[src/rtl/ipa_ctx_loader.sv]
// IPA context loader: fetches a header plus address/data pairs from the two GCM
// banks, writes each pair into CGRA configuration memory, then runs the CGRA.
module ipa_ctx_loader #(
  parameter int GCM_ADDR_WIDTH = 12,
  parameter int CFG_ADDR_WIDTH = 23,
  parameter int MAX_ENTRIES    = 1024
) (
  input  logic                      clk,
  input  logic                      rst_n,
  input  logic                      start_i,
  input  logic                      abort_i,
  input  logic [GCM_ADDR_WIDTH-1:0] base_addr_i,
  output logic                      gcm_req_o,
  output logic [GCM_ADDR_WIDTH-1:0] gcm_addr_o,
  input  logic [31:0]               gcm_rdata_hi_i,
  input  logic [31:0]               gcm_rdata_lo_i,
  input  logic                      gcm_rvalid_i,
  output logic                      cfg_we_o,
  output logic [CFG_ADDR_WIDTH-1:0] cfg_addr_o,
  output logic [63:0]               cfg_data_o,
  output logic                      exec_en_o,
  input  logic                      exec_done_i,
  output logic                      busy_o,
  output logic                      done_o,
  output logic                      err_o
);

  // Counters hold up to 2*MAX_ENTRIES (one request/response per word).
  localparam int CNT_W = $clog2(2 * MAX_ENTRIES + 1);

  typedef enum logic [2:0] {
    S_IDLE,
    S_HDR_REQ,
    S_HDR_WAIT,
    S_FETCH,
    S_EXEC
  } state_e;

  state_e                    state_q, state_d;
  logic [GCM_ADDR_WIDTH-1:0] base_q, base_d;
  logic [CNT_W-1:0]          n2_q, n2_d;
  logic [CNT_W-1:0]          req_cnt_q, req_cnt_d;
  logic [CNT_W-1:0]          rsp_cnt_q, rsp_cnt_d;
  logic [CFG_ADDR_WIDTH-1:0] addr_lat_q, addr_lat_d;
  logic                      cfg_we_q, cfg_we_d;
  logic [CFG_ADDR_WIDTH-1:0] cfg_addr_q, cfg_addr_d;
  logic [63:0]               cfg_data_q, cfg_data_d;
  logic                      done_q, done_d;
  logic                      err_q, err_d;

  logic [63:0] rword;
  logic [15:0] hdr_n;
  logic        hdr_too_big;
  logic        req_left;

  assign rword       = {gcm_rdata_hi_i, gcm_rdata_lo_i};
  assign hdr_n       = gcm_rdata_lo_i[15:0];
  assign hdr_too_big = ({16'd0, hdr_n} > 32'(MAX_ENTRIES));
  assign req_left    = (req_cnt_q != n2_q);

  always_ff @(posedge clk or negedge rst_n) begin
    if (!rst_n) begin
      state_q    <= S_IDLE;
      base_q     <= '0;
      n2_q       <= '0;
      req_cnt_q  <= '0;
      rsp_cnt_q  <= '0;
      addr_lat_q <= '0;
      cfg_we_q   <= 1'b0;
      cfg_addr_q <= '0;
      cfg_data_q <= '0;
      done_q     <= 1'b0;
      err_q      <= 1'b0;
    end else begin
      state_q    <= state_d;
      base_q     <= base_d;
      n2_q       <= n2_d;
      req_cnt_q  <= req_cnt_d;
      rsp_cnt_q  <= rsp_cnt_d;
      addr_lat_q <= addr_lat_d;
      cfg_we_q   <= cfg_we_d;
      cfg_addr_q <= cfg_addr_d;
      cfg_data_q <= cfg_data_d;
      done_q     <= done_d;
      err_q      <= err_d;
    end
  end

  always_comb begin
    state_d    = state_q;
    base_d     = base_q;
    n2_d       = n2_q;
    req_cnt_d  = req_cnt_q;
    rsp_cnt_d  = rsp_cnt_q;
    addr_lat_d = addr_lat_q;
    cfg_we_d   = 1'b0;
    cfg_addr_d = cfg_addr_q;
    cfg_data_d = cfg_data_q;
    done_d     = 1'b0;
    err_d      = err_q;

    if (abort_i && (state_q != S_IDLE)) begin
      state_d = S_IDLE;
    end else begin
      case (state_q)
        S_IDLE: begin
          if (start_i) begin
            base_d    = base_addr_i;
            err_d     = 1'b0;
            req_cnt_d = '0;
            rsp_cnt_d = '0;
            state_d   = S_HDR_REQ;
          end
        end
        S_HDR_REQ: state_d = S_HDR_WAIT;
        S_HDR_WAIT: begin
          if (gcm_rvalid_i) begin
            if (hdr_n == 16'd0) begin
              done_d  = 1'b1;
              state_d = S_IDLE;
            end else if (hdr_too_big) begin
              err_d   = 1'b1;
              state_d = S_IDLE;
            end else begin
              n2_d    = CNT_W'({hdr_n, 1'b0});
              state_d = S_FETCH;
            end
          end
        end
        S_FETCH: begin
          if (req_left) req_cnt_d = req_cnt_q + CNT_W'(1);
          // Even responses carry the address, odd ones the data to write.
          if (gcm_rvalid_i && (rsp_cnt_q != n2_q)) begin
            if (!rsp_cnt_q[0]) begin
              addr_lat_d = rword[CFG_ADDR_WIDTH-1:0];
            end else begin
              cfg_we_d   = 1'b1;
              cfg_addr_d = addr_lat_q;
              cfg_data_d = rword;
            end
            rsp_cnt_d = rsp_cnt_q + CNT_W'(1);
          end
          // Leave only once the strobe for the final pair is on the port.
          if (cfg_we_q && (rsp_cnt_q == n2_q)) state_d = S_EXEC;
        end
        S_EXEC: begin
          if (exec_done_i) begin
            done_d  = 1'b1;
            state_d = S_IDLE;
          end
        end
        default: state_d = S_IDLE;
      endcase
    end
  end

  assign gcm_req_o  = (state_q == S_HDR_REQ) || ((state_q == S_FETCH) && req_left);
  assign gcm_addr_o = (state_q == S_FETCH)
                      ? base_q + GCM_ADDR_WIDTH'(req_cnt_q) + GCM_ADDR_WIDTH'(1)
                      : base_q;
  assign cfg_we_o   = cfg_we_q;
  assign cfg_addr_o = cfg_addr_q;
  assign cfg_data_o = cfg_data_q;
  assign exec_en_o  = (state_q == S_EXEC);
  assign busy_o     = (state_q != S_IDLE);
  assign done_o     = done_q;
  assign err_o      = err_q;

endmodule

[config.mk]
export PLATFORM = ihp-sg13g2
export DESIGN_NAME = ipa_ctx_loader
export DESIGN_NICKNAME = d
export VERILOG_FILES = /design/src/rtl/ipa_ctx_loader.sv
export SDC_FILE = /design/constraint.sdc
export NUM_CORES = 1
export LEC_CHECK = 0
export ABC_AREA = 1
export BUFFER_PORTS_ARGS = -buffer_cell sg13g2_buf_2
export CAP_MARGIN = 40
export CORE_ASPECT_RATIO = 0.7
export CORE_MARGIN = 20
export CORE_UTILIZATION = 45
export DETAILED_ROUTE_END_ITERATION = 7
export PLACE_DENSITY = 0.76
export SLEW_MARGIN = 20
export SYNTH_ARGS = -nofsm -noshare
export SYNTH_HDL_FRONTEND = slang
export SYNTH_SLANG_ARGS = --single-unit
[constraint.sdc]
create_clock -name clk -period 1.7 [get_ports clk]
set_clock_uncertainty 0.2 [all_clocks]
set_input_delay 0.255 -clock clk [delete_from_list [all_inputs] [get_ports clk]]
set_output_delay 0.255 -clock clk [all_outputs]
set_load 0.02 [all_outputs]
==> flow_summary.yaml, run 1 <==
route:
  routed_via_density: 5.84
  num_vias: 7178
  detail-route-antenna-nets: 0
  drc: 0
  wl_per_cell_um: 29.6
  first_iter_violations: 468
  routed_wl_um: 36400
  dr.pass1.iters: 4
synthesis:
  ys_seq_elements: 163
  netlist_area_sq_um: 13600
  synthTopCellsByArea: "dfrbpq_1, mux2_1, nand2_1"
  synth_top_area_share_pct: 58.7
  ys_types: 31
  synth_area_per_cell_sq_um: 18.3
  syn_nets: 826
  seq_area_frac_synth_pct: 58.7
  synth_warnings: 1
  syn_inst: 744
  post-synth-top-area-cell: "dfrbpq_1"
status:
  violations: "fanout limit, setup timing"
  status: "complete, but fails checks"
layout:
  fill_cells: 1114
  layout_commonest_cell: "buf_2"
  antenna_cells: 0
  nNetsFinal: 1309
  drive_gt1_share_pct: 36.2
  syn_to_final_growth_pct: 54.9
  mostFrequentLayoutCells: "buf_2, dfrbpq_1, buf_1"
power:
  netSwitchingFraction_pct: 23.1
  combPwrFrac_pct: 21.6
  p_leak_nw: 726
  switchingPower_mw: 3.06
  p_per_area_nw_per_um2: 628
  p_int_mw: 10.2
  seqPwrFrac_pct: 47.3
  peakVddDrop_mv: 46.4
  clkPwrFrac_pct: 31.0
sta:
  finalCriticalPeriod_ns: 2.39
  min_period_over_period_pct: 141
  hold_violations: 0
  setup_slack_ns: -0.690
  slew_headroom_pct: 90.4
  drv_slew: 0
  rsz0062_at_grt: "yes"
  worst_pin_slew_ns: 0.240
  whs_ns: 0.0862
  drv_fanout: 1
  setup_viol: 40
  fmax_mhz: 418
grt:
  grt_max_degree: 17
  grt_pass1_vias: 7069
  grt_pass1_wl_um: 50900
  grt.overflow.total: 0
  grt_use_total_pct: 9.77
  antenna_found_initial: 0
die:
  fp.dieH_um: 186
  dieWidth_um: 248
  dieArea_sq_um: 46000
  fp-row-count: 37
  initial_core_util_pct: 46.9
  well_tap_count: 0
  core_area_sq_um: 29000
  io_pins: 187
placed_design:
  routabilityCongestion: 0.574
  dp_hpwl_um: 24100
  portBuffers: 186
  pre_cts_slack_ns: -0.292
worst_setup_path:
  path_buf_inv: 2
  cpMaxStageDelayCell: "dfrbpq_2"
  crit_family: "simple AND/OR/NAND/NOR gates"
  cp-start-kind: "flip-flop"
  cp_max_fo: 3
  crit_chain: "nor2_2 > o21ai_1 > nand2_2 > nand2_2 > nand2_2 > nand3_1 > nand3_1 > buf_1 > a21oi_2 > o21ai_1 > o21ai_1 > a21oi_1 > nand3b_1 > nand2_2 > buf_8"
  arrival_ns: 1.94
  crit_path_frequent_cell: "nand2_2"
  crit_type: "flip-flop to output port"
  required_ns: 1.24
  max_stage_delay_ns: 0.19
  end_kind: "output port"
clocking:
  cts.sinks: 163
  clock_latency_ns: 0.37
  h-tree-depth: 5
  cts_buffers: 49
  clk_pin_slew_worst_paths_ns: 0.03
  cts_tree: "done"
  cts.path.max_buffers: 3
  root_buffer: "buf_8"
job:
  cap_violations: 0
min_path:
  min_path_type: "primary input to async pin"
==> synthesized netlist by cell type <==
cell      number
xnor2_1        6
a221oi_1       6
nor2_1        50
nand2_1      124
inv_1         79
buf_2          7
nand4_1        6
nand2_2       12
mux2_1        70
xor2_1        11
nor2_2         8
nand3b_1       2
inv_4          1
nor2b_2        1
buf_4          7
nand2b_1      10
nor2b_1        4
nor3_1        11
buf_8          5
dfrbpq_1     163
a21o_1         2
inv_2         12
nor3_2         1
nor4_2         1
and3_1         4
nand3_1       14
o21ai_1       78
a21oi_1       29
a22oi_1        6
nor4_1         6
buf_1          8
==> registers in the layout, indices dropped and copies added (netlist names) <==
name        flops
addr_lat_q     23
base_q         12
cfg_addr_o     23
cfg_data_o     64
cfg_we_o        1
done_o          1
err_o           1
n2_q           11
req_cnt_q      12
rsp_cnt_q      12
state_q         3
==> cell type report <==
type / count / area [sq um] / share of cell area (%)
inverter: 92 / 555 / 2.63
clock buffer: 51 / 1520 / 7.20
sequential: 163 / 8000 / 38.0
clock inverter: 3 / 16.3 / 0.0775
multi-input combinational: 462 / 5150 / 24.4
timing repair buffer: 459 / 5840 / 27.7
==> kinds of logic (layout without fill, tap and decap cells) <==
kind of cell | after synthesis | count (layout) | synth area share (%)
AO/OA/AOI/OAI | 121 | 121 | 8.44
XOR/XNOR | 17 | 17 | 1.81
buffers and inverters | 119 | 605 | 6.39
flip-flops | 163 | 163 | 58.7
multiplexers | 70 | 70 | 9.33
AND/OR/NAND/NOR | 254 | 254 | 15.4
==> timing repair <==
item	CTS	global route
hold buffers	80	0
endpoints found under the setup margin	79	156
setup buffers	42	21
resized for setup	68	120
pin swaps	27	34
hold endpoints to repair	113	0
==> routing by layer <==
metal / track usage (%) / routed length (um) / vias to the layer above
Metal5: 0 / 42 / -
Metal4: 0.349 / 1580 / 6
Metal3: 14.5 / 14800 / 239
Metal2: 25.6 / 20000 / 3369
Metal1: - / - / 3564
==> stage by stage <==
step / power [mW] / utilization, % / TNS (ns) / cell area, sq um / cells
CTS: 12.9 / 69.6 / -4.69 / 20200 / 1222
global route: 13.7 / 72.7 / -13.01 / 21100 / 1230
detailed placement: 8.38 / 56.8 / -3.08 / 16500 / 1049
floorplan: 7.47 / - / -0.0910 / 13600 / 744
finish: 13.2 / 72.7 / -4.78 / 21100 / 1230
global placement: 8.33 / 56.8 / -1.38 / 16500 / 1049
==> power groups by stage <==
stage / Combinational (mW) / Clock (mW) / Sequential [mW]
after floorplan: 1.15 / 0 / 6.31
after global placement: 2.09 / 0 / 6.24
after detailed placement: 2.13 / 0 / 6.25
after CTS: 2.56 / 4.12 / 6.22
after global routing: 3.10 / 4.29 / 6.30
final: 2.86 / 4.11 / 6.27
==> worst paths after layout <==
| kind | startpoint | end | slack, ns | cells past startpoint |
|---|---|---|---|---|
| setup reg to reg | req_cnt_q[0]$_DFFE_PN0P_ | req_cnt_q[8]$_DFFE_PN0P_ | -0.19 | 20 |
| hold / removal | rst_n | cfg_data_o[32]$_DFFE_PN0P_ | 0.09 | 2 |
| min in group clk | cfg_data_o[0]$_DFFE_PN0P_ | cfg_data_o[0]$_DFFE_PN0P_ | 0.09 | 2 |
| hold reg to reg | cfg_data_o[0]$_DFFE_PN0P_ | cfg_data_o[0]$_DFFE_PN0P_ | 0.09 | 2 |
| max in group asynchronous | rst_n | cfg_data_o[24]$_DFFE_PN0P_ | 0.77 | 4 |
| setup / recovery | req_cnt_q[1]$_DFFE_PN0P_ | gcm_addr_o[10] | -0.69 | 15 |
==> worst register-to-register path: cells and delay by family (launching register included) <==
kind	cells	stage delay, ns
AO/OA/AOI/OAI	2	0.15
flip-flops	1	0.18
AND/OR/NAND/NOR	6	0.47
buffers and inverters	12	0.74
Note: power is estimated with default switching activity, not from simulation.
==> inputs of run 2 (changes only) <==
--- a/config.mk
+++ b/config.mk
@@ -13,6 +13,7 @@
 export CORE_UTILIZATION = 45
 export DETAILED_ROUTE_END_ITERATION = 7
 export PLACE_DENSITY = 0.76
+export SETUP_SLACK_MARGIN = 0.4
 export SLEW_MARGIN = 20
 export SYNTH_ARGS = -nofsm -noshare
 export SYNTH_HDL_FRONTEND = slang
==> run 2 against run 1 <==
  * The flow still finishes with violations (fanout limit, setup timing)
  * Final cell count up 9.6%
  * Worst hold slack better by 0.0011 ns
  * Design area up 9.7%
  * Routed wire length up 34%
  * Sequential power up 0.8%
  * Total power up 11%
  * Sequential share of layout area down 3.3 points
  * Combinational power up 45%
  * Non-clock buffer count up 118
  * Maximum frequency down 6.2%
  * Clock power up 3%
  * Critical endpoint unchanged
==> flow_summary.yaml, run 2 (synthesized netlist as in run 1, its figures left out) <==
status:
  status: "complete, but fails checks"
  violations: "fanout limit, setup timing"
sta:
  setup_viol: 163
  setup_slack_ns: -0.847
  drv_slew: 0
  drv_fanout: 1
  fmax_mhz: 393
  slew_headroom_pct: 87.7
  worst_pin_slew_ns: 0.309
  min_period_over_period_pct: 150
  hold_violations: 0
  rsz0062_at_grt: "yes"
  finalCriticalPeriod_ns: 2.55
route:
  wl_per_cell_um: 36.2
  dr.pass1.iters: 5
  routed_wl_um: 48800
  routed_via_density: 6.46
  wl_metal3_um: 19000
  drc: 0
  num_vias: 8704
  detail-route-antenna-nets: 0
  first_iter_violations: 834
  wl_metal2_um: 23800
  dr_wl_metal4_um: 5800
clocking:
  clk_pin_slew_worst_paths_ns: 0.03
  cts.path.max_buffers: 3
  cts.sinks: 163
  cts_tree: "done"
  root_buffer: "buf_8"
  h-tree-depth: 5
  clock_latency_ns: 0.37
  cts_buffers: 49
worst_setup_path:
  arrival_ns: 2.09
  crit_type: "flip-flop to output port"
  crit_path_frequent_cell: "nand2_2"
  crit_chain: "nor2_2 > o21ai_1 > nand2_2 > nand2_2 > nand2_2 > nand3_1 > nand3_1 > buf_2 > a21oi_2 > o21ai_1 > o21ai_1 > a21oi_1 > nand3b_1 > nand2_2 > buf_8"
  end_kind: "output port"
  crit_family: "simple AND/OR/NAND/NOR gates"
  max_stage_delay_ns: 0.21
  cp_max_fo: 2
  path_buf_inv: 2
  required_ns: 1.24
  cpMaxStageDelayCell: "dfrbpq_1"
  cp-start-kind: "flip-flop"
power:
  switchingPower_mw: 3.77
  seqPwrFrac_pct: 43.0
  p_per_area_nw_per_um2: 635
  p_int_mw: 10.9
  p_leak_nw: 673
  netSwitchingFraction_pct: 25.7
  power_mw: 14.7
  combPwrFrac_pct: 28.3
  clkPwrFrac_pct: 28.7
  peakVddDrop_mv: 8.79
layout:
  fin_area_sq_um: 23100
  layout_commonest_cell: "buf_2"
  antenna_cells: 0
  mostFrequentLayoutCells: "buf_2, buf_1, dfrbpq_1"
  nNetsFinal: 1427
  syn_to_final_growth_pct: 69.9
  drive_gt1_share_pct: 39.8
  fill_cells: 825
  largest_reg_flops: 64
job:
  cap_violations: 0
grt:
  antenna_found_initial: 0
  grt_max_degree: 17
  grt.overflow.total: 0
  grt_use_total_pct: 11.4
  grt_pass1_wl_um: 59700
  grt_pass1_vias: 7920
placed_design:
  routabilityCongestion: 0.579
  portBuffers: 186
  place_area_sq_um: 17000
  dp_hpwl_um: 23400
die:
  fp-row-count: 37
  dieWidth_um: 248
  well_tap_count: 0
  initial_core_util_pct: 46.9
  dieArea_sq_um: 46000
  io_pins: 187
  fp.dieH_um: 186
  core_area_sq_um: 29000
min_path:
  min_path_type: "flip-flop to flip-flop"
[run 2: final timing paths]
path	cells past startpoint	slack, ns	from	end
min in group asynchronous	2	0.35	rst_n	cfg_addr_o[11]$_DFFE_PN0P_
max in group asynchronous	4	0.45	rst_n	req_cnt_q[11]$_DFFE_PN0P_
hold reg to reg	2	0.09	cfg_data_o[11]$_DFFE_PN0P_	cfg_data_o[11]$_DFFE_PN0P_
hold / removal	2	0.09	cfg_data_o[11]$_DFFE_PN0P_	cfg_data_o[11]$_DFFE_PN0P_
setup / recovery	15	-0.85	base_q[0]$_DFFE_PN0P_	gcm_addr_o[10]
setup reg to reg	21	-0.38	req_cnt_q[1]$_DFFE_PN0P_	req_cnt_q[6]$_DFFE_PN0P_
[run 2: tightest hold or removal path, delay by kind of cell, from the launching register on]
| kind | cells | cell delay [ns] |
|---|---|---|
| AO/OA/AOI/OAI | 1 | 0.03 |
| flip-flops | 1 | 0.18 |
| AND/OR/NAND/NOR | 1 | 0.04 |
[run 2: repair_timing]
item / 4_1_cts / 5_1_grt
pin swaps: 42 / 33
hold buffers: 81 / 0
endpoints found under the hold margin: 114 / 0
endpoints found under the setup margin: 176 / 177
setup buffers: 93 / 71
gates cloned: 0 / 0
gates resized for setup: 162 / 68
[run 2: layout make-up]
type / count / area (sq um) / share of cell area (%)
multi-input cells: 462 / 5320 / 23.0
repair buffers: 577 / 7650 / 33.1
inverters: 92 / 615 / 2.66
flip-flops and latches: 163 / 8010 / 34.6
clock buffers: 51 / 1520 / 6.57
clock inverters: 3 / 16.3 / 0.0706
[run 2: stage by stage]
step	hold slack, ns	instances	setup TNS (ns)	setup WS, ns	utilization (%)
final	0.0873	1348	-30.90	-0.847	79.7
after detailed placement	0.0805	1049	-1.20	-0.247	58.5
after global routing	0.0795	1348	-45.22	-0.994	79.7
after global placement	0.0747	1049	-0.535	-0.208	58.5
after CTS	0.0213	1277	-3.79	-0.612	76.0
after floorplan	0.0667	744	-0.0893	-0.0652	-
[run 2: routing by layer]
| metal | GRT usage [%] | vias to the layer above | share of wire (%) |
|---|---|---|---|
| Metal1 | - | 3783 | - |
| Metal2 | 29.4 | 4152 | 49 |
| Metal3 | 16.7 | 720 | 39 |
| Metal4 | 1.15 | 49 | 12 |
| Metal5 | 0 | - | 0.56 |
[run 2: power groups by stage]
stage / logic, mW / registers, mW / clock network, mW
after detailed placement: 2.26 / 6.29 / 0
after floorplan: 1.26 / 6.34 / 0
final: 4.15 / 6.32 / 4.22
after CTS: 3.24 / 6.26 / 4.11
after global placement: 2.21 / 6.26 / 0
after global routing: 4.35 / 6.35 / 4.38
